### src/rtl/datapath_pkg.sv
// rtl/datapath_pkg.sv - shared enums and flag indices for the parametrised datapath
package datapath_pkg;

   typedef enum logic [2:0] {
      ALU_ADD   = 3'd0,
      ALU_SUB   = 3'd1,
      ALU_AND   = 3'd2,
      ALU_OR    = 3'd3,
      ALU_XOR   = 3'd4,
      ALU_INC   = 3'd5,
      ALU_DEC   = 3'd6,
      ALU_PASSB = 3'd7
   } alu_op_e;

   typedef enum logic [1:0] {
      BUS1_PC  = 2'd0,
      BUS1_RF  = 2'd1,
      BUS1_MDR = 2'd2,
      BUS1_SP  = 2'd3
   } bus1_sel_e;

   typedef enum logic [1:0] {
      BUS2_ALU  = 2'd0,
      BUS2_BUS1 = 2'd1,
      BUS2_MDR  = 2'd2,
      BUS2_ZERO = 2'd3
   } bus2_sel_e;

   typedef enum logic {
      RD_IDLE = 1'b0,
      RD_WAIT = 1'b1
   } rd_state_e;

   // Bit positions inside the {N,Z,V,C} condition-code vector
   localparam int FLAG_N = 3;
   localparam int FLAG_Z = 2;
   localparam int FLAG_V = 1;
   localparam int FLAG_C = 0;

endpackage

### src/rtl/datapath_param_if.sv
// rtl/datapath_param_if.sv - memory-side bus between the datapath and the memory model
interface datapath_param_if #(
   parameter int DATA_W = 8,
   parameter int ADDR_W = 8
);
   logic              mem_rd;
   logic              mem_rvalid;
   logic [DATA_W-1:0] mem_rdata;
   logic [ADDR_W-1:0] address;
   logic [DATA_W-1:0] to_memory;

   modport master (
      output mem_rd,
      output address,
      output to_memory,
      input  mem_rvalid,
      input  mem_rdata
   );

   modport slave (
      input  mem_rd,
      input  address,
      input  to_memory,
      output mem_rvalid,
      output mem_rdata
   );
endinterface

### src/rtl/datapath_param_alu.sv
// rtl/datapath_param_alu.sv - combinational DATA_W-bit ALU producing result and NZVC flags
module alu_param
   import datapath_pkg::*;
#(
   parameter int DATA_W = 8
) (
   input  alu_op_e           op,
   input  logic [DATA_W-1:0] a,
   input  logic [DATA_W-1:0] b,
   output logic [DATA_W-1:0] result,
   output logic [3:0]        nzvc
);
   localparam int MSB = DATA_W - 1;
   localparam logic [DATA_W:0] ONE = (DATA_W + 1)'(1);

   logic [DATA_W:0] ext;
   logic            ovf;

   // ext[DATA_W] is carry-out on additions and borrow-out on subtractions
   always_comb begin
      ext = '0;
      ovf = 1'b0;
      case (op)
         ALU_ADD: begin
            ext = {1'b0, a} + {1'b0, b};
            ovf = (a[MSB] == b[MSB]) && (ext[MSB] != a[MSB]);
         end
         ALU_SUB: begin
            ext = {1'b0, a} - {1'b0, b};
            ovf = (a[MSB] != b[MSB]) && (ext[MSB] != a[MSB]);
         end
         ALU_AND: ext = {1'b0, a & b};
         ALU_OR:  ext = {1'b0, a | b};
         ALU_XOR: ext = {1'b0, a ^ b};
         ALU_INC: begin
            ext = {1'b0, b} + ONE;
            ovf = !b[MSB] && ext[MSB];
         end
         ALU_DEC: begin
            ext = {1'b0, b} - ONE;
            ovf = b[MSB] && !ext[MSB];
         end
         ALU_PASSB: ext = {1'b0, b};
         default: ext = '0;
      endcase
   end

   always_comb begin
      result         = ext[DATA_W-1:0];
      nzvc           = '0;
      nzvc[FLAG_N]   = ext[MSB];
      nzvc[FLAG_Z]   = (ext[DATA_W-1:0] == '0);
      nzvc[FLAG_V]   = ovf;
      nzvc[FLAG_C]   = ext[DATA_W];
   end

endmodule

### src/rtl/datapath_param.sv
// rtl/datapath_param.sv - parametrised CPU datapath with register file and stallable memory read
// Optional stack pointer enabled by defining DP_STACK_EN.
module datapath_param
   import datapath_pkg::*;
#(
   parameter int DATA_W = 8,
   parameter int ADDR_W = 8,
   parameter int NREGS  = 4,
   localparam int RIDX_W = $clog2(NREGS)
) (
   input  logic              clk,
   input  logic              reset,
   input  logic              ir_load,
   input  logic              mar_load,
   input  logic              pc_load,
   input  logic              pc_inc,
   input  logic              rf_load,
   input  logic [RIDX_W-1:0] rf_wr_idx,
   input  logic [RIDX_W-1:0] rf_rd_idx,
   input  logic [RIDX_W-1:0] alu_a_idx,
   input  logic [2:0]        alu_sel,
   input  logic              ccr_load,
   input  logic [1:0]        bus1_sel,
   input  logic [1:0]        bus2_sel,
   input  logic              mem_rd_req,
   input  logic              sp_push,
   input  logic              sp_pop,
   output logic              mem_busy,
   output logic              mdr_valid,
   output logic [DATA_W-1:0] ir,
   output logic [3:0]        ccr_result,
   datapath_param_if.master  mem
);
   localparam logic [ADDR_W-1:0] PC_ONE = ADDR_W'(1);

   logic [ADDR_W-1:0] pc;
   logic [ADDR_W-1:0] mar;
   logic [DATA_W-1:0] mdr;
   logic [DATA_W-1:0] rf [NREGS];
   logic [DATA_W-1:0] bus1;
   logic [DATA_W-1:0] bus2;
   logic [DATA_W-1:0] sp_bus;
   logic [DATA_W-1:0] alu_result;
   logic [3:0]        alu_nzvc;
   rd_state_e         rd_state;
   rd_state_e         rd_next;
   logic              rd_capture;

`ifdef DP_STACK_EN
   logic [ADDR_W-1:0] sp;

   // Simultaneous push and pop cancel out and leave SP unchanged
   always_ff @(posedge clk or posedge reset) begin
      if (reset) begin
         sp <= '1;
      end else if (sp_push && !sp_pop) begin
         sp <= sp - PC_ONE;
      end else if (sp_pop && !sp_push) begin
         sp <= sp + PC_ONE;
      end
   end

   assign sp_bus = DATA_W'(sp);
`else
   logic unused_stack_strobes;

   assign unused_stack_strobes = sp_push | sp_pop;
   assign sp_bus               = '0;
`endif

   always_comb begin
      bus1 = '0;
      case (bus1_sel_e'(bus1_sel))
         BUS1_PC:  bus1 = DATA_W'(pc);
         BUS1_RF:  bus1 = rf[rf_rd_idx];
         BUS1_MDR: bus1 = mdr;
         BUS1_SP:  bus1 = sp_bus;
         default:  bus1 = '0;
      endcase
   end

   always_comb begin
      bus2 = '0;
      case (bus2_sel_e'(bus2_sel))
         BUS2_ALU:  bus2 = alu_result;
         BUS2_BUS1: bus2 = bus1;
         BUS2_MDR:  bus2 = mdr;
         BUS2_ZERO: bus2 = '0;
         default:   bus2 = '0;
      endcase
   end

   alu_param #(.DATA_W(DATA_W)) u_alu (
      .op     (alu_op_e'(alu_sel)),
      .a      (rf[alu_a_idx]),
      .b      (bus1),
      .result (alu_result),
      .nzvc   (alu_nzvc)
   );

   always_ff @(posedge clk or posedge reset) begin
      if (reset) begin
         rd_state <= RD_IDLE;
      end else begin
         rd_state <= rd_next;
      end
   end

   // A request arriving while a read is outstanding is dropped, never queued
   always_comb begin
      rd_next    = rd_state;
      rd_capture = 1'b0;
      case (rd_state)
         RD_IDLE: begin
            if (mem_rd_req) begin
               rd_next = RD_WAIT;
            end
         end
         RD_WAIT: begin
            if (mem.mem_rvalid) begin
               rd_next    = RD_IDLE;
               rd_capture = 1'b1;
            end
         end
         default: rd_next = RD_IDLE;
      endcase
   end

   always_ff @(posedge clk or posedge reset) begin
      if (reset) begin
         ir         <= '0;
         mar        <= '0;
         pc         <= '0;
         mdr        <= '0;
         ccr_result <= '0;
         mdr_valid  <= 1'b0;
         for (int i = 0; i < NREGS; i++) begin
            rf[i] <= '0;
         end
      end else begin
         if (ir_load) begin
            ir <= bus2;
         end
         if (mar_load) begin
            mar <= bus2[ADDR_W-1:0];
         end
         if (pc_load) begin
            pc <= bus2[ADDR_W-1:0];
         end else if (pc_inc) begin
            pc <= pc + PC_ONE;
         end
         if (rf_load) begin
            rf[rf_wr_idx] <= bus2;
         end
         if (ccr_load) begin
            ccr_result <= alu_nzvc;
         end
         if (rd_capture) begin
            mdr <= mem.mem_rdata;
         end
         mdr_valid <= rd_capture;
      end
   end

   assign mem_busy      = (rd_state == RD_WAIT);
   assign mem.mem_rd    = (rd_state == RD_WAIT);
   assign mem.address   = mar;
   assign mem.to_memory = bus1;

endmodule

### src/flat_wrapper.sv
// flat-port wrapper written by rule: the top's interface ports become plain ports
module datapath_param_flat import datapath_pkg::*;
#(
   parameter int DATA_W = 8,
   parameter int ADDR_W = 8,
   parameter int NREGS  = 4,
   localparam int RIDX_W = $clog2(NREGS)
)
  (clk, reset, ir_load, mar_load, pc_load, pc_inc, rf_load, rf_wr_idx, rf_rd_idx, alu_a_idx, alu_sel, ccr_load, bus1_sel, bus2_sel, mem_rd_req, sp_push, sp_pop, mem_busy, mdr_valid, ir, ccr_result, mem_mem_rd, mem_address, mem_to_memory, mem_mem_rvalid, mem_mem_rdata);
  datapath_param_if #(.DATA_W(DATA_W), .ADDR_W(ADDR_W)) mem_i ();
  input  logic clk;
  input  logic reset;
  input  logic ir_load;
  input  logic mar_load;
  input  logic pc_load;
  input  logic pc_inc;
  input  logic rf_load;
  input  logic [RIDX_W-1:0] rf_wr_idx;
  input  logic [RIDX_W-1:0] rf_rd_idx;
  input  logic [RIDX_W-1:0] alu_a_idx;
  input  logic [2:0] alu_sel;
  input  logic ccr_load;
  input  logic [1:0] bus1_sel;
  input  logic [1:0] bus2_sel;
  input  logic mem_rd_req;
  input  logic sp_push;
  input  logic sp_pop;
  output logic mem_busy;
  output logic mdr_valid;
  output logic [DATA_W-1:0] ir;
  output logic [3:0] ccr_result;
  output wire logic [$bits(mem_i.mem_rd)-1:0] mem_mem_rd;
  output wire logic [$bits(mem_i.address)-1:0] mem_address;
  output wire logic [$bits(mem_i.to_memory)-1:0] mem_to_memory;
  input wire logic [$bits(mem_i.mem_rvalid)-1:0] mem_mem_rvalid;
  input wire logic [$bits(mem_i.mem_rdata)-1:0] mem_mem_rdata;
  assign mem_mem_rd = mem_i.mem_rd;
  assign mem_address = mem_i.address;
  assign mem_to_memory = mem_i.to_memory;
  assign mem_i.mem_rvalid = mem_mem_rvalid;
  assign mem_i.mem_rdata = mem_mem_rdata;
  datapath_param #(.DATA_W(DATA_W), .ADDR_W(ADDR_W), .NREGS(NREGS)) u_core (.clk(clk), .reset(reset), .ir_load(ir_load), .mar_load(mar_load), .pc_load(pc_load), .pc_inc(pc_inc), .rf_load(rf_load), .rf_wr_idx(rf_wr_idx), .rf_rd_idx(rf_rd_idx), .alu_a_idx(alu_a_idx), .alu_sel(alu_sel), .ccr_load(ccr_load), .bus1_sel(bus1_sel), .bus2_sel(bus2_sel), .mem_rd_req(mem_rd_req), .sp_push(sp_push), .sp_pop(sp_pop), .mem_busy(mem_busy), .mdr_valid(mdr_valid), .ir(ir), .ccr_result(ccr_result), .mem(mem_i));
endmodule
### config.mk
export PLATFORM = asap7
export DESIGN_NAME = datapath_param_flat
export DESIGN_NICKNAME = d
export VERILOG_FILES = /design/src/rtl/datapath_pkg.sv /design/src/rtl/datapath_param_if.sv /design/src/rtl/datapath_param_alu.sv /design/src/rtl/datapath_param.sv /design/src/flat_wrapper.sv
export SDC_FILE = /design/constraint.sdc
export NUM_CORES = 1
export LEC_CHECK = 0
export BUFFER_PORTS_ARGS = -buffer_cell BUFx2_ASAP7_75t_R
export CAP_MARGIN = 10
export CORE_MARGIN = 1.2
export CORE_UTILIZATION = 53
export CORNER = TC
export DETAILED_ROUTE_END_ITERATION = 8
export PLACE_DENSITY = 0.86
export SLEW_MARGIN = 20
export SYNTH_ARGS = -nofsm -noshare
export SYNTH_HDL_FRONTEND = slang
export SYNTH_SLANG_ARGS = --single-unit
export TNS_END_PERCENT = 50
### constraint.sdc
# times in ps, capacitances in fF
create_clock -name clk -period 995 [get_ports clk]
set_input_delay 49.75 -clock clk [delete_from_list [all_inputs] [get_ports clk]]
set_output_delay 49.75 -clock clk [all_outputs]
set_load 0.5 [all_outputs]
Yosys cells after proc, flatten, opt, wreduce, memory -nomap -nowiden
Index checks and enable logic that the tools add are counted.
{ "classes": {"bitwise": 7, "eq_ne": 17, "reduce_logical": 12, "n_lt_le_gt_ge": 4, "add_sub_neg": 5, "mux": 20} }
{ "ops": {"columns": ["cell", "n"], "rows": [
  ["one-hot mux 9 bit (8 select lines)", 1],
  ["one-hot mux 8 bit (4 select lines)", 2],
  ["two-way mux 8 bit", 7],
  ["binary-select mux 8 bit (select 2 bit)", 2],
  ["bitwise mux 32 bit", 1],
  ["demux 8 bit (select 2 bit)", 1],
  ["equality test 3 bit, second input constant", 4],
  ["adder 8 x 1 -> 9 bit, second input constant", 1],
  ["adder 8 x 8 -> 9 bit", 1],
  [">= comparator 3 bit, second input constant", 3],
  ["NOT 2 -> 3 bit", 3],
  ["subtractor 8 x 1 -> 9 bit, second input constant", 1],
  ["subtractor 8 x 8 -> 9 bit", 1],
  ["adder 8 x 1 -> 8 bit, second input constant", 1],
  ["AND 8 bit", 1],
  ["equality test 2 bit, second input constant", 4],
  ["logical NOT 8 bit", 1],
  ["OR 8 bit", 1],
  ["bitwise XOR 8 bit", 1],
  ["equality test 3 x 2 -> 1 bit, second input constant", 2],
  ["logical AND 1 bit", 5],
  ["equality test 2 x 1 -> 1 bit, second input constant", 2],
  ["logical NOT 2 bit", 2],
  ["two-way mux 1 bit", 4],
  ["10 further kinds", 13]
]} }
{ "totals": {"output_inout_bits": 31, "regBits": 70} }

Depth between registers and ports, before layout
Gate-level depths: netlist of the first run.
{ "logic_depth": {"word_depth": 9, "mapped_depth": 20} }

Hierarchy
From an unflattened synthesis of the first run, not the netlist that was laid out.
{ "hier_totals": {"cells_unflattened": 691, "hier_area_um2": 85.847} }
{ "modules_own_cells": {"columns": ["module", "n_inst", "area_each_um2", "cells_per_inst", "seq_area_each_um2"], "rows": [
  ["datapath_param", 1, 59.311, 441, 26.536],
  ["alu_param", 1, 26.536, 250, 0.000]
]} }

Worst setup path before layout of the first run
OpenSTA, ideal clock, no wires.
{ "synth_path": {"kind": "input to register", "startpoint": "input port alu_a_idx[1]", "endpoint": "register u_core.ir[7]", "path_buffers": 2, "setup_time_ps": 7.9, "arrival_ps": 604.3, "slack_ps": 382.8, "cell_stages": 19, "path_cell_list": "BUFx2 -> BUFx3 -> NAND2x1 -> OA211x2 -> NOR2x1 -> INVx1 -> FAx1 -> FAx1 -> MAJx2 -> OA21x2 -> OAI22x1 -> FAx1 -> AND3x1 -> AO21x1 -> AO221x1 -> AO221x1 -> OR4x1 -> AOI22x1 -> AOI21x1"} }
{ "synth_between": {"elab_chain_cells": 7} }
{ "synth_rtl": {"columns": ["item", "line", "text"], "rows": [
  ["from (decl)", "flat_wrapper.sv:20", "input logic [RIDX_W-1:0] alu_a_idx;"],
  ["NOT 2 -> 3 bit (implied by the code) *", "datapath_param.sv:95", ".a (rf[alu_a_idx]),"],
  ["binary-select mux 8 bit (select 2 bit) *", "datapath_param.sv:95", null],
  ["two-way mux 8 bit (implied by the code) * (2 in series)", "datapath_param.sv:95", null],
  ["subtractor 8 x 8 -> 9 bit (tied with other cells)", "datapath_param_alu.sv:29", "ext = {1'b0, a} - {1'b0, b};"],
  ["one-hot mux 9 bit (8 select lines) *", "datapath_param_alu.sv:23", "case (op)"],
  ["one-hot mux 8 bit (4 select lines) *", "datapath_param.sv:84", "case (bus2_sel_e'(bus2_sel))"],
  ["to (signal assigned)", "datapath_param.sv:142", "ir <= bus2;"],
  ["to (decl)", "datapath_param.sv:30", "output logic [DATA_W-1:0] ir,"]
]} }
Every way passes the cells marked *; elsewhere a longest branch is shown, timed or not. The select of a mux whose other input is x is not followed.
A chain may end at the register's enable or synchronous reset.

Final worst setup path of the first run
{ "layout_path": {"startpoint": "input port rf_rd_idx[0]", "endpoint": "register u_core.rf[23] (netlist name)"} }
{ "layout_between": {"elab_chain_cells": 9} }
{ "layout_rtl": {"columns": ["item", "line", "text"], "rows": [
  ["from (decl)", "flat_wrapper.sv:19", "input logic [RIDX_W-1:0] rf_rd_idx;"],
  ["NOT 2 -> 3 bit (implied by the code) *", "datapath_param.sv:75", "BUS1_RF: bus1 = rf[rf_rd_idx];"],
  ["binary-select mux 8 bit (select 2 bit) *", "datapath_param.sv:75", null],
  ["two-way mux 8 bit (implied by the code) * (2 in series)", "datapath_param.sv:75", null],
  ["one-hot mux 8 bit (4 select lines) *", "datapath_param.sv:73", "case (bus1_sel_e'(bus1_sel))"],
  ["subtractor 8 x 1 -> 9 bit (tied with other cells)", "datapath_param_alu.sv:40", "ext = {1'b0, b} - ONE;"],
  ["one-hot mux 9 bit (8 select lines)", "datapath_param_alu.sv:23", null],
  ["one-hot mux 8 bit (4 select lines) *", "datapath_param.sv:84", null],
  ["bitwise mux 32 bit *", "datapath_param.sv:153", "rf[rf_wr_idx] <= bus2;"],
  ["to (signal, indexed assignment)", "datapath_param.sv:153", null],
  ["to (decl)", "datapath_param.sv:39", "logic [DATA_W-1:0] rf [NREGS];"]
]} }
Marks and branches as above.

==> flow_summary.toml, run 1 <==
[setup_path]
required_ps = 1052
crit_slowest_cell = "INVx1"
critPathKind = "in -> reg"
cp_cell_sequence = "BUFx2 > INVx1 > OAI21x1 > AOI221x1 > INVx1 > OA21x2 > OA21x2 > OAI22x1 > FAx1 > AND3x1 > AO21x1 > AO221x1 > AO221x1 > OR4x1 > AOI22x1 > AOI21x1"
cp_num_buf_inv = 3
cp_slowest_stage_delay_ps = 111
end_kind = "flip-flop"
cp_top_family = "compound AO/OA/AOI/OAI gates"
reg2reg_depth = 17
r2r_start = "u_core.pc[0]"
cp_max_fo = 31
arrival_ps = 773
reg2reg_slack_ps = 294
startpoint_type = "input pin"
reg2reg_to = "u_core.rf[23]"
crit_start = "rf_rd_idx[0]"

[clock_tree]
cts_root_buf = "BUFx4"
cts_tree = "done"
clk_pin_slew_ps = 23
htreeDepth = 3
clock_latency_ps = 66
cts_num_sinks = 70
cts_resized = 0
cts_buffer_depth = 2
numCtsBuffers = 9

[routing]
drcViolationCount = 0
wl_per_cell_um = 2.153
via_count = 6809
wirelength_um = 1925
firstDrtPassIters = 4
drt_iter0_drc = 268
viasPerCell = 7.616
antenna_left = 0

[die]
placementRows = 46
die_x_um = 15.24
die_y_um = 15.24
initial_core_util_pct = 55.20
die_area_sq_um = 232.2
core_area_sq_um = 158.3
ios = 64

[synthesis]
ys_top_cells_by_area = "DFFASRHQNx1, NAND2x1, OA21x2, AO21x1, AND2x2"
synth-seq-cells = 70
synthArstFlopShare_pct = 100.0
ys.flop_type = "DFFASRHQNx1"
ys_warn_count = 1
synth_top_area_share_pct = 30.37
netlist_area_sq_um = 87.38
synth_area_per_cell_sq_um = 0.1263
yosysTopAreaCell = "DFFASRHQNx1"
synth_seq_area_share_pct = 30.37
synthDistinctLibCells = 44
synth_cells = 692

[placed_design]
placed_cells = 876
portBuffers = 61
dp_hpwl_um = 1466
dpl-instance-area_sq_um = 94.29
place_congestion = 0.6142
pre_cts_slack_ps = 232.2

[layout]
fin_nets = 836
fin_area_sq_um = 96.17
final_common_cell = "INVx1"
final_cell_mix = "INVx1, NAND2x1, DFFASRHQNx1, TIEHIx1, BUFx2"
fillCellCount = 846
drive_gt1_share_pct = 34.41
final_cells = 894
num_antenna_cells = 0
syn2layout_area_growth_pct = 10.06

[sta]
period_share_pct = 71.92
finalHoldWorstSlack_ps = 3.760
slew_headroom_pct = 29.96
setup_slack_ps = 279.4
fin_skew_ps = 4.648
max_freq_ghz = 1.397
tns_ps = 0
setup_violations = 0
tightestPinTransition_ps = 224.1
hold_violations = 0
grt_setup_unrepaired = "false"
finalMaxSlewViolations = 0
finalCriticalPeriod_ps = 715.6

[worst_hold_path]
min_path_type = "in -> reg"
min_to = "u_core.mdr[1]"
hold_path_startpoint = "mem_mem_rdata[1]"
hold_depth = 2

[global_routing]
grt_max_degree = 71
groute.usage.overall_pct = 10.11
gr-total-overflow = 0
grt_pass1_vias = 6008
grt_pass1_wl_um = 3000

[power_and_ir_drop]
vdd_drop_max_mv = 0.9745
p_leak_uw = 0.06201
power_density_nw_per_um2 = 3533

[flow_run]
cap_violations = 0

[outcome]
status = "completed"
## routing by layer
metal / global-route usage, % / routed length (um) / part of all wire, % / vias up
M1: - / - / - / 2519
M2: 23.24 / 643 / 33 / 3707
M3: 20.31 / 954 / 50 / 517
M4: 2.669 / 253 / 13 / 66
M5: 3.084 / 74 / 3.8 / 0
M6: 0 / 0 / 0 / 0
M7: 0 / 0 / 0 / -
## synth_stat cells, drive strengths merged, types with 19 or more instances
library cell / count
AND3: 30
DFFASRHQN: 70
BUF: 39
OA21: 57
NOR2: 27
OR2: 19
NAND2: 74
AND2: 45
XNOR2: 21
AO21: 49
OA211: 27
INV: 87
AOI21: 26
## registers in the layout (all words and copies together) (netlist names)
register / flops
u_core.mdr_valid: 1
u_core.mem.mem_rd: 1
u_core.pc: 8
u_core.mdr: 8
u_core.rf: 32
u_core.mem.address: 8
u_core.ccr_result: 4
u_core.ir: 8
## worst max-delay path by stage
stage,end,slack (ps),cells after the start
4_1_cts,u_core.rf[23],297,16
2_1_floorplan,u_core.ir[7],383,19
3_5_place_dp,u_core.rf[23],232,16
6_report,u_core.rf[23],279,16
5_1_grt,u_core.rf[23],269,16
3_3_place_gp,u_core.ir[7],238,16
## where the power goes
group          internal, uW  leakage, uW  switching, uW
combinational          83.1       0.0473           90.3
sequential             93.4       0.0126           15.2
clock                  25.8      0.00205           31.8
## timing repair
action	CTS	global route
endpoints found under the hold margin	0	7
setup buffers	0	0
hold buffers	0	3
## cell families after synthesis
group	synth area share (%)
compound gates	30.29
xor+xnor	4.055
fa+ha+maj	2.369
buf+inv	8.360
flops	30.37
other cells	0.05006
simple gates	24.51
## per-stage QoR
| stage | util, % | power, uW |
|---|---|---|
| after CTS | 60.62 | 338.0 |
| after global placement | 59.57 | 279.9 |
| final | 60.76 | 339.7 |
| after global routing | 60.76 | 350.5 |
| after floorplan | - | 258.9 |
| after detailed placement | 59.57 | 282.1 |
## cell type report
type | count | area, sq um | share of cell area (%)
timing repair buffer | 65 | 4.753 | 4.942
multi-input combinational | 495 | 53.49 | 55.62
clock buffer | 11 | 1.298 | 1.349
tie | 70 | 3.062 | 3.184
clock inverter | 4 | 0.3645 | 0.3790
inverter | 87 | 3.980 | 4.139
sequential | 70 | 26.54 | 27.59
tap | 92 | 2.683 | 2.790
## worst reg2reg max path, stage delays in order, from the launching register on
cell and delay (ps):
DFFASRHQNx1 70, INVx1 17, OA211x2 37, AOI221x1 69
NOR2x1 44, FAx1 46, FAx1 41, MAJx2 37
OA21x2 25, OAI22x1 26, FAx1 52, AND3x1 24
AO21x1 22, AO221x1 28, AO221x1 38, OR4x1 46
AOI22x1 50, AOI21x1 22
No activity file was read; power rests on OpenSTA's default activity.
==> run 2, diff against run 1 <==
Settings changed: ABC_AREA set to 1.
Clock period 995 ps to 710 ps, I/O delays scaled along.
==> run 2 against run 1 <==
Net effect: synthesized area grew 9.3%; combinational power increased by 47%; worst setup slack got worse by 180 ps; critical path depth is 3 higher; power grew 44%; clock-buffer cell count up 4; critical endpoint is now u_core.ir[7]; largest cell class unchanged; highest routed layer unchanged.
==> flow_summary.toml, run 2 <==
[setup_path]
startpoint_type = "flip-flop"
cp_cell_sequence = "INVx1 > AOI22x1 > INVx1 > NOR2x2 > NOR2x1 > FAx1 > FAx1 > AND4x1 > NOR2x1 > FAx1 > NAND2x1 > NAND3x1 > NOR2x1 > OAI21x1 > AOI21x1 > NAND2x1 > OR2x2 > AOI21x1 > AOI21x1"
cp_num_buf_inv = 2
cp_max_fo = 7
crit_slowest_cell = "DFFASRHQNx1"
critPathKind = "reg -> reg"
cp_slowest_stage_delay_ps = 67
required_ps = 764
cp_top_family = "simple AND/OR/NAND/NOR gates"
end_kind = "flip-flop"
arrival_ps = 669

[layout]
syn2layout_area_growth_pct = 9.540
largest_register = "u_core.rf"
num_antenna_cells = 0
drive_gt1_share_pct = 17.88
largest_reg_flops = 32
final_cell_mix = "NOR2x1, INVx1, NAND2x1"
final_common_cell = "NOR2x1"
fin_nets = 950
fin_util_pct = 59.29

[placed_design]
place_congestion = 0.5918
portBuffers = 61
dp_hpwl_um = 1550

[routing]
firstDrtPassIters = 4
wl_m4_um = 227
viasPerCell = 6.861
drt-m2-wl_um = 666
via_count = 6964
wl_per_cell_um = 1.924
wirelength_um = 1953
drcViolationCount = 0
drt_iter0_drc = 103
routed-wl-m3_um = 1003
antenna_left = 0

[global_routing]
gr-total-overflow = 0
groute.usage.overall_pct = 9.852
grt_max_degree = 71
grt_pass1_wl_um = 3186
grt_pass1_vias = 6506

[sta]
max_freq_ghz = 1.627
period_share_pct = 86.58
setup_violations = 0
finalCriticalPeriod_ps = 614.7
grt_setup_unrepaired = "false"
tns_ps = 0
fin_skew_ps = 4.370
tightestPinTransition_ps = 208.2
slew_headroom_pct = 34.94
finalMaxSlewViolations = 0
hold_violations = 0

[synthesis]
synth_top_area_share_pct = 27.78
ys.flop_type = "DFFASRHQNx1"
synth_area_per_cell_sq_um = 0.1192
ys_top_cells_by_count = "NOR2x1, INVx1, NAND2x1"
yosysMostFrequentCell = "NOR2x1"
synthArstFlopShare_pct = 100.0
synth_seq_area_share_pct = 27.78
synth_cells = 801
yosysTopAreaCell = "DFFASRHQNx1"
netlist_area_sq_um = 95.51
ys_warn_count = 1
synthDistinctLibCells = 39
ys_top_cells_by_area = "DFFASRHQNx1, NOR2x1, NAND2x1, OAI21x1, AOI21x1"
synth-seq-cells = 70

[power_and_ir_drop]
clkPwrFrac_pct = 18.7
total_power_uw = 490.2
comb_power_share_pct = 52.0
intPower_uw = 270.8
vdd_drop_max_mv = 1.346
seq_power_share_pct = 29.3
p_switching_uw = 219.3
p_sw_share_pct = 44.74
p_leak_uw = 0.06651
power_density_nw_per_um2 = 4686

[die]
core_area_sq_um = 176.5
initial_core_util_pct = 54.13
die_area_sq_um = 250.4
die_y_um = 15.82
ios = 64
die_x_um = 15.82
placementRows = 49

[clock_tree]
ctsHoldBuffers = 3
cts_buffer_depth = 2
cts_root_buf = "BUFx4"
numCtsBuffers = 9
cts_num_sinks = 70
cts_resized = 0
cts_post_setup_buffers_inserted = 0
clock_latency_ps = 63
htreeDepth = 3
clk_pin_slew_ps = 23
cts_tree = "done"

[outcome]
status = "completed"

[worst_hold_path]
min_path_type = "in -> reg"

[flow_run]
cap_violations = 0
-- run 2: changes by cell type after synthesis, sizes merged, moves of 9 or more --
| cell | delta |
|---|---|
| AND2 | -31 |
| AO21 | -19 |
| AOI21 | +43 |
| INV | +44 |
| NAND2 | +29 |
| NAND3 | +10 |
| NOR2 | +111 |
| OA21 | -28 |
| OA211 | -27 |
| OAI21 | +61 |
| OR2 | -18 |
| OR3 | -9 |
| XNOR2 | -20 |
| XOR2 | +10 |
-- run 2: area by class of cell --
type	count	area, sq um
clock buffer	15	1.954
clock inverter	1	0.07290
fill	908	71.84
inverter	131	5.978
multi-input combinational	561	59.06
sequential	70	26.54
tap	98	2.858
tie	70	3.062
timing repair buffer	69	5.103
-- run 2: layer usage --
layer | vias to the layer above | global-route usage (%) | part of all wire, %
M3 | 441 | 20.97 | 51
M7 | - | 0 | 0
M4 | 47 | 2.297 | 12
M6 | 0 | 0 | 0
M2 | 3772 | 21.98 | 34
M1 | 2704 | - | -
M5 | 0 | 2.409 | 2.8
-- run 2: cell families after synthesis --
group                    Yosys count  share of synthesized area, %
AND/OR/NAND/NOR                  310                         30.29
AO/OA/AOI/OAI                    233                         28.32
buffers and inverters            169                         10.33
flip-flops                        70                         27.78
XOR/XNOR                          12                         2.030
adder cells (fa/ha/maj)            6                         1.206
other                              1                       0.04579
-- run 2: final timing paths --
check	depth (start not counted)	from	endpoint	slack [ps]
max	19	u_core.pc[0]	u_core.ir[7]	95
min	3	mem_mem_rdata[0]	u_core.mdr[0]	3
max reg2reg	19	u_core.pc[0]	u_core.ir[7]	95
min reg2reg	3	u_core.ccr_result[1]	u_core.ccr_result[1]	68
max in group asynchronous	3	reset	u_core.rf[24]	632
min in group asynchronous	3	reset	u_core.ir[4]	29
-- run 2: metrics by stage --
step,instance area (sq um),hold slack (ps),instances,setup WS [ps]
2_1_floorplan,98.53,41.37,870,147.5
3_3_place_gp,102.4,63.05,996,92.73
3_5_place_dp,102.4,63.13,996,84.14
4_1_cts,104.6,1.734,1015,100.9
5_1_grt,104.6,0.2751,1015,67.05
6_report,104.6,3.384,1015,95.26
-- run 2: power groups by stage --
stage                     Combinational [uW]  Clock (uW)  Sequential, uW
after floorplan                          223           0             144
after global placement                   250           0             146
after detailed placement                 253           0             146
after CTS                                255        91.9             143
after global routing                     268        95.7             145
final                                    255        91.7             144
-- run 2: tightest hold or removal path, delay by kind of cell --
family / cells / cell delay (ps)
buf+inv: 1 / 15
simple gates: 1 / 14
compound gates: 1 / 17
==> run 3, diff against run 2 <==
Settings changed: GPL_TIMING_DRIVEN set to 0.
==> run 3 against run 2 <==
Net effect: global-route usage rose by 0.15 points; critical endpoint is now u_core.rf[15]; register-to-register slack got worse by 4 ps; die area did not move; cell count rose by 2.5%; clock-buffer cell count did not move; cell area rose by 2.9%.
==> flow_summary.toml, run 3 (synthesis gave the netlist of run 2 again) <==
[global_routing]
grt_pass1_vias = 6560
grt_pass1_wl_um = 3207
grt_max_degree = 29
groute.usage.overall_pct = 10.01
gr-total-overflow = 0

[clock_tree]
htreeDepth = 3
cts_buffer_depth = 2
cts_root_buf = "BUFx4"
clock_latency_ps = 62
cts_post_setup_buffers_inserted = 0
cts_tree = "done"
numCtsBuffers = 9
cts_num_sinks = 70
clk_pin_slew_ps = 22

[setup_path]
required_ps = 751
startpoint_type = "flip-flop"
arrival_ps = 660
cp_slowest_stage_delay_ps = 74
cp_max_fo = 9
critPathKind = "reg -> reg"
crit_slowest_cell = "DFFASRHQNx1"
cp_num_buf_inv = 1
cp_cell_sequence = "NOR2x1 > INVx1 > AOI21x1 > NOR2x1 > OAI21x1 > FAx1 > FAx1 > AND4x1 > NOR2x1 > FAx1 > NAND2x1 > NAND3x1 > NOR2x1 > OAI21x1 > AOI21x1 > NAND2x1 > OR2x2 > AOI21x1 > AOI21x1"
cp_top_family = "simple AND/OR/NAND/NOR gates"
end_kind = "flip-flop"

[die]
die_y_um = 15.82
ios = 64
die_x_um = 15.82
die_area_sq_um = 250.4
placementRows = 49
initial_core_util_pct = 54.13
core_area_sq_um = 176.5

[routing]
wl_per_cell_um = 1.938
antenna_left = 0
wirelength_um = 2015
firstDrtPassIters = 4
drcViolationCount = 0
viasPerCell = 6.867
via_count = 7142
drt_iter0_drc = 143

[layout]
fillCellCount = 928
drive_gt1_share_pct = 20.06
final_common_cell = "NOR2x1"
fin_nets = 976
largest_reg_flops = 32
syn2layout_area_growth_pct = 12.76
final_cell_mix = "NOR2x1, INVx1, NAND2x1"
final_cells = 1040
num_antenna_cells = 0
largest_register = "u_core.rf"

[sta]
tightestPinTransition_ps = 123.1
setup_violations = 0
finalCriticalPeriod_ps = 619.0
grt_setup_unrepaired = "false"
slew_headroom_pct = 61.54
finalHoldWorstSlack_ps = 3.805
period_share_pct = 87.18
finalMaxSlewViolations = 0
hold_violations = 0
tns_ps = 0
fin_skew_ps = 4.124
max_freq_ghz = 1.615
setup_slack_ps = 90.99

[placed_design]
placed_cells = 1020
pre_cts_slack_ps = 72.04
place_congestion = 0.6149
dp_hpwl_um = 1628
portBuffers = 50

[worst_hold_path]
min_path_type = "in -> reg"

[flow_run]
cap_violations = 0

[power_and_ir_drop]
power_density_nw_per_um2 = 4518
vdd_drop_max_mv = 1.161
p_leak_uw = 0.07100

[outcome]
status = "completed"
[run 3: cell types whose count changed in the layout (fill, tap and decap cells not counted), sizes merged]
cell and change:
BUF +26, INV -1
[run 3: worst min-delay path, stage by stage]
cell,delay (ps)
BUFx2,24
NOR2x1,14
AOI21x1,8
[run 3: area by class of cell]
type	count	area [sq um]	area share [%]
Multi-Input combinational cell	561	59.06	54.84
Sequential cell	70	26.54	24.64
Inverter	131	5.992	5.564
Timing Repair Buffer	57	4.593	4.264
Buffer	38	3.907	3.628
Tie cell	70	3.062	2.843
Tap cell	98	2.858	2.653
Clock buffer	15	1.691	1.570
[run 3: per-layer routing]
metal  global-route usage (%)  wire [um]
M7                          0          0
M3                      21.31       1043
M2                      22.29        681
M4                      2.266        233
M6                          0          0
M5                      2.525         57
[run 3: power breakdown]
part	leakage (uW)	internal, uW	switching, uW
sequential	0.0123	128	15.7
clock	0.00206	42.1	38.5
combinational	0.0567	97.3	165
total	0.0710	267	219
[run 3: final timing paths]
path,cells past startpoint,end,startpoint,slack [ps]
worst max-delay path,19,u_core.rf[15],u_core.rf[9],91
worst min-delay path,3,u_core.mem.address[5],mar_load,4
worst max register to register,19,u_core.rf[15],u_core.rf[9],91
worst min register to register,2,u_core.mdr_valid,u_core.mem.mem_rd,63
max in group asynchronous,6,u_core.rf[30],reset,596
min in group asynchronous,4,u_core.ir[4],reset,16
[run 3: stage by stage]
step                      instance area (sq um)  power (uW)  util [%]
after floorplan                           98.53       367.0         -
after global placement                    105.0       403.1     59.52
after detailed placement                  105.6       406.9     59.87
after CTS                                 107.7       486.0     61.03
after global routing                      107.7       504.2     61.03
final                                     107.7       486.6     61.03
[run 3: repair_timing]
action                    CTS  global route
hold buffers                5             0
hold endpoints to repair   24             0
gates resized for setup     0             0
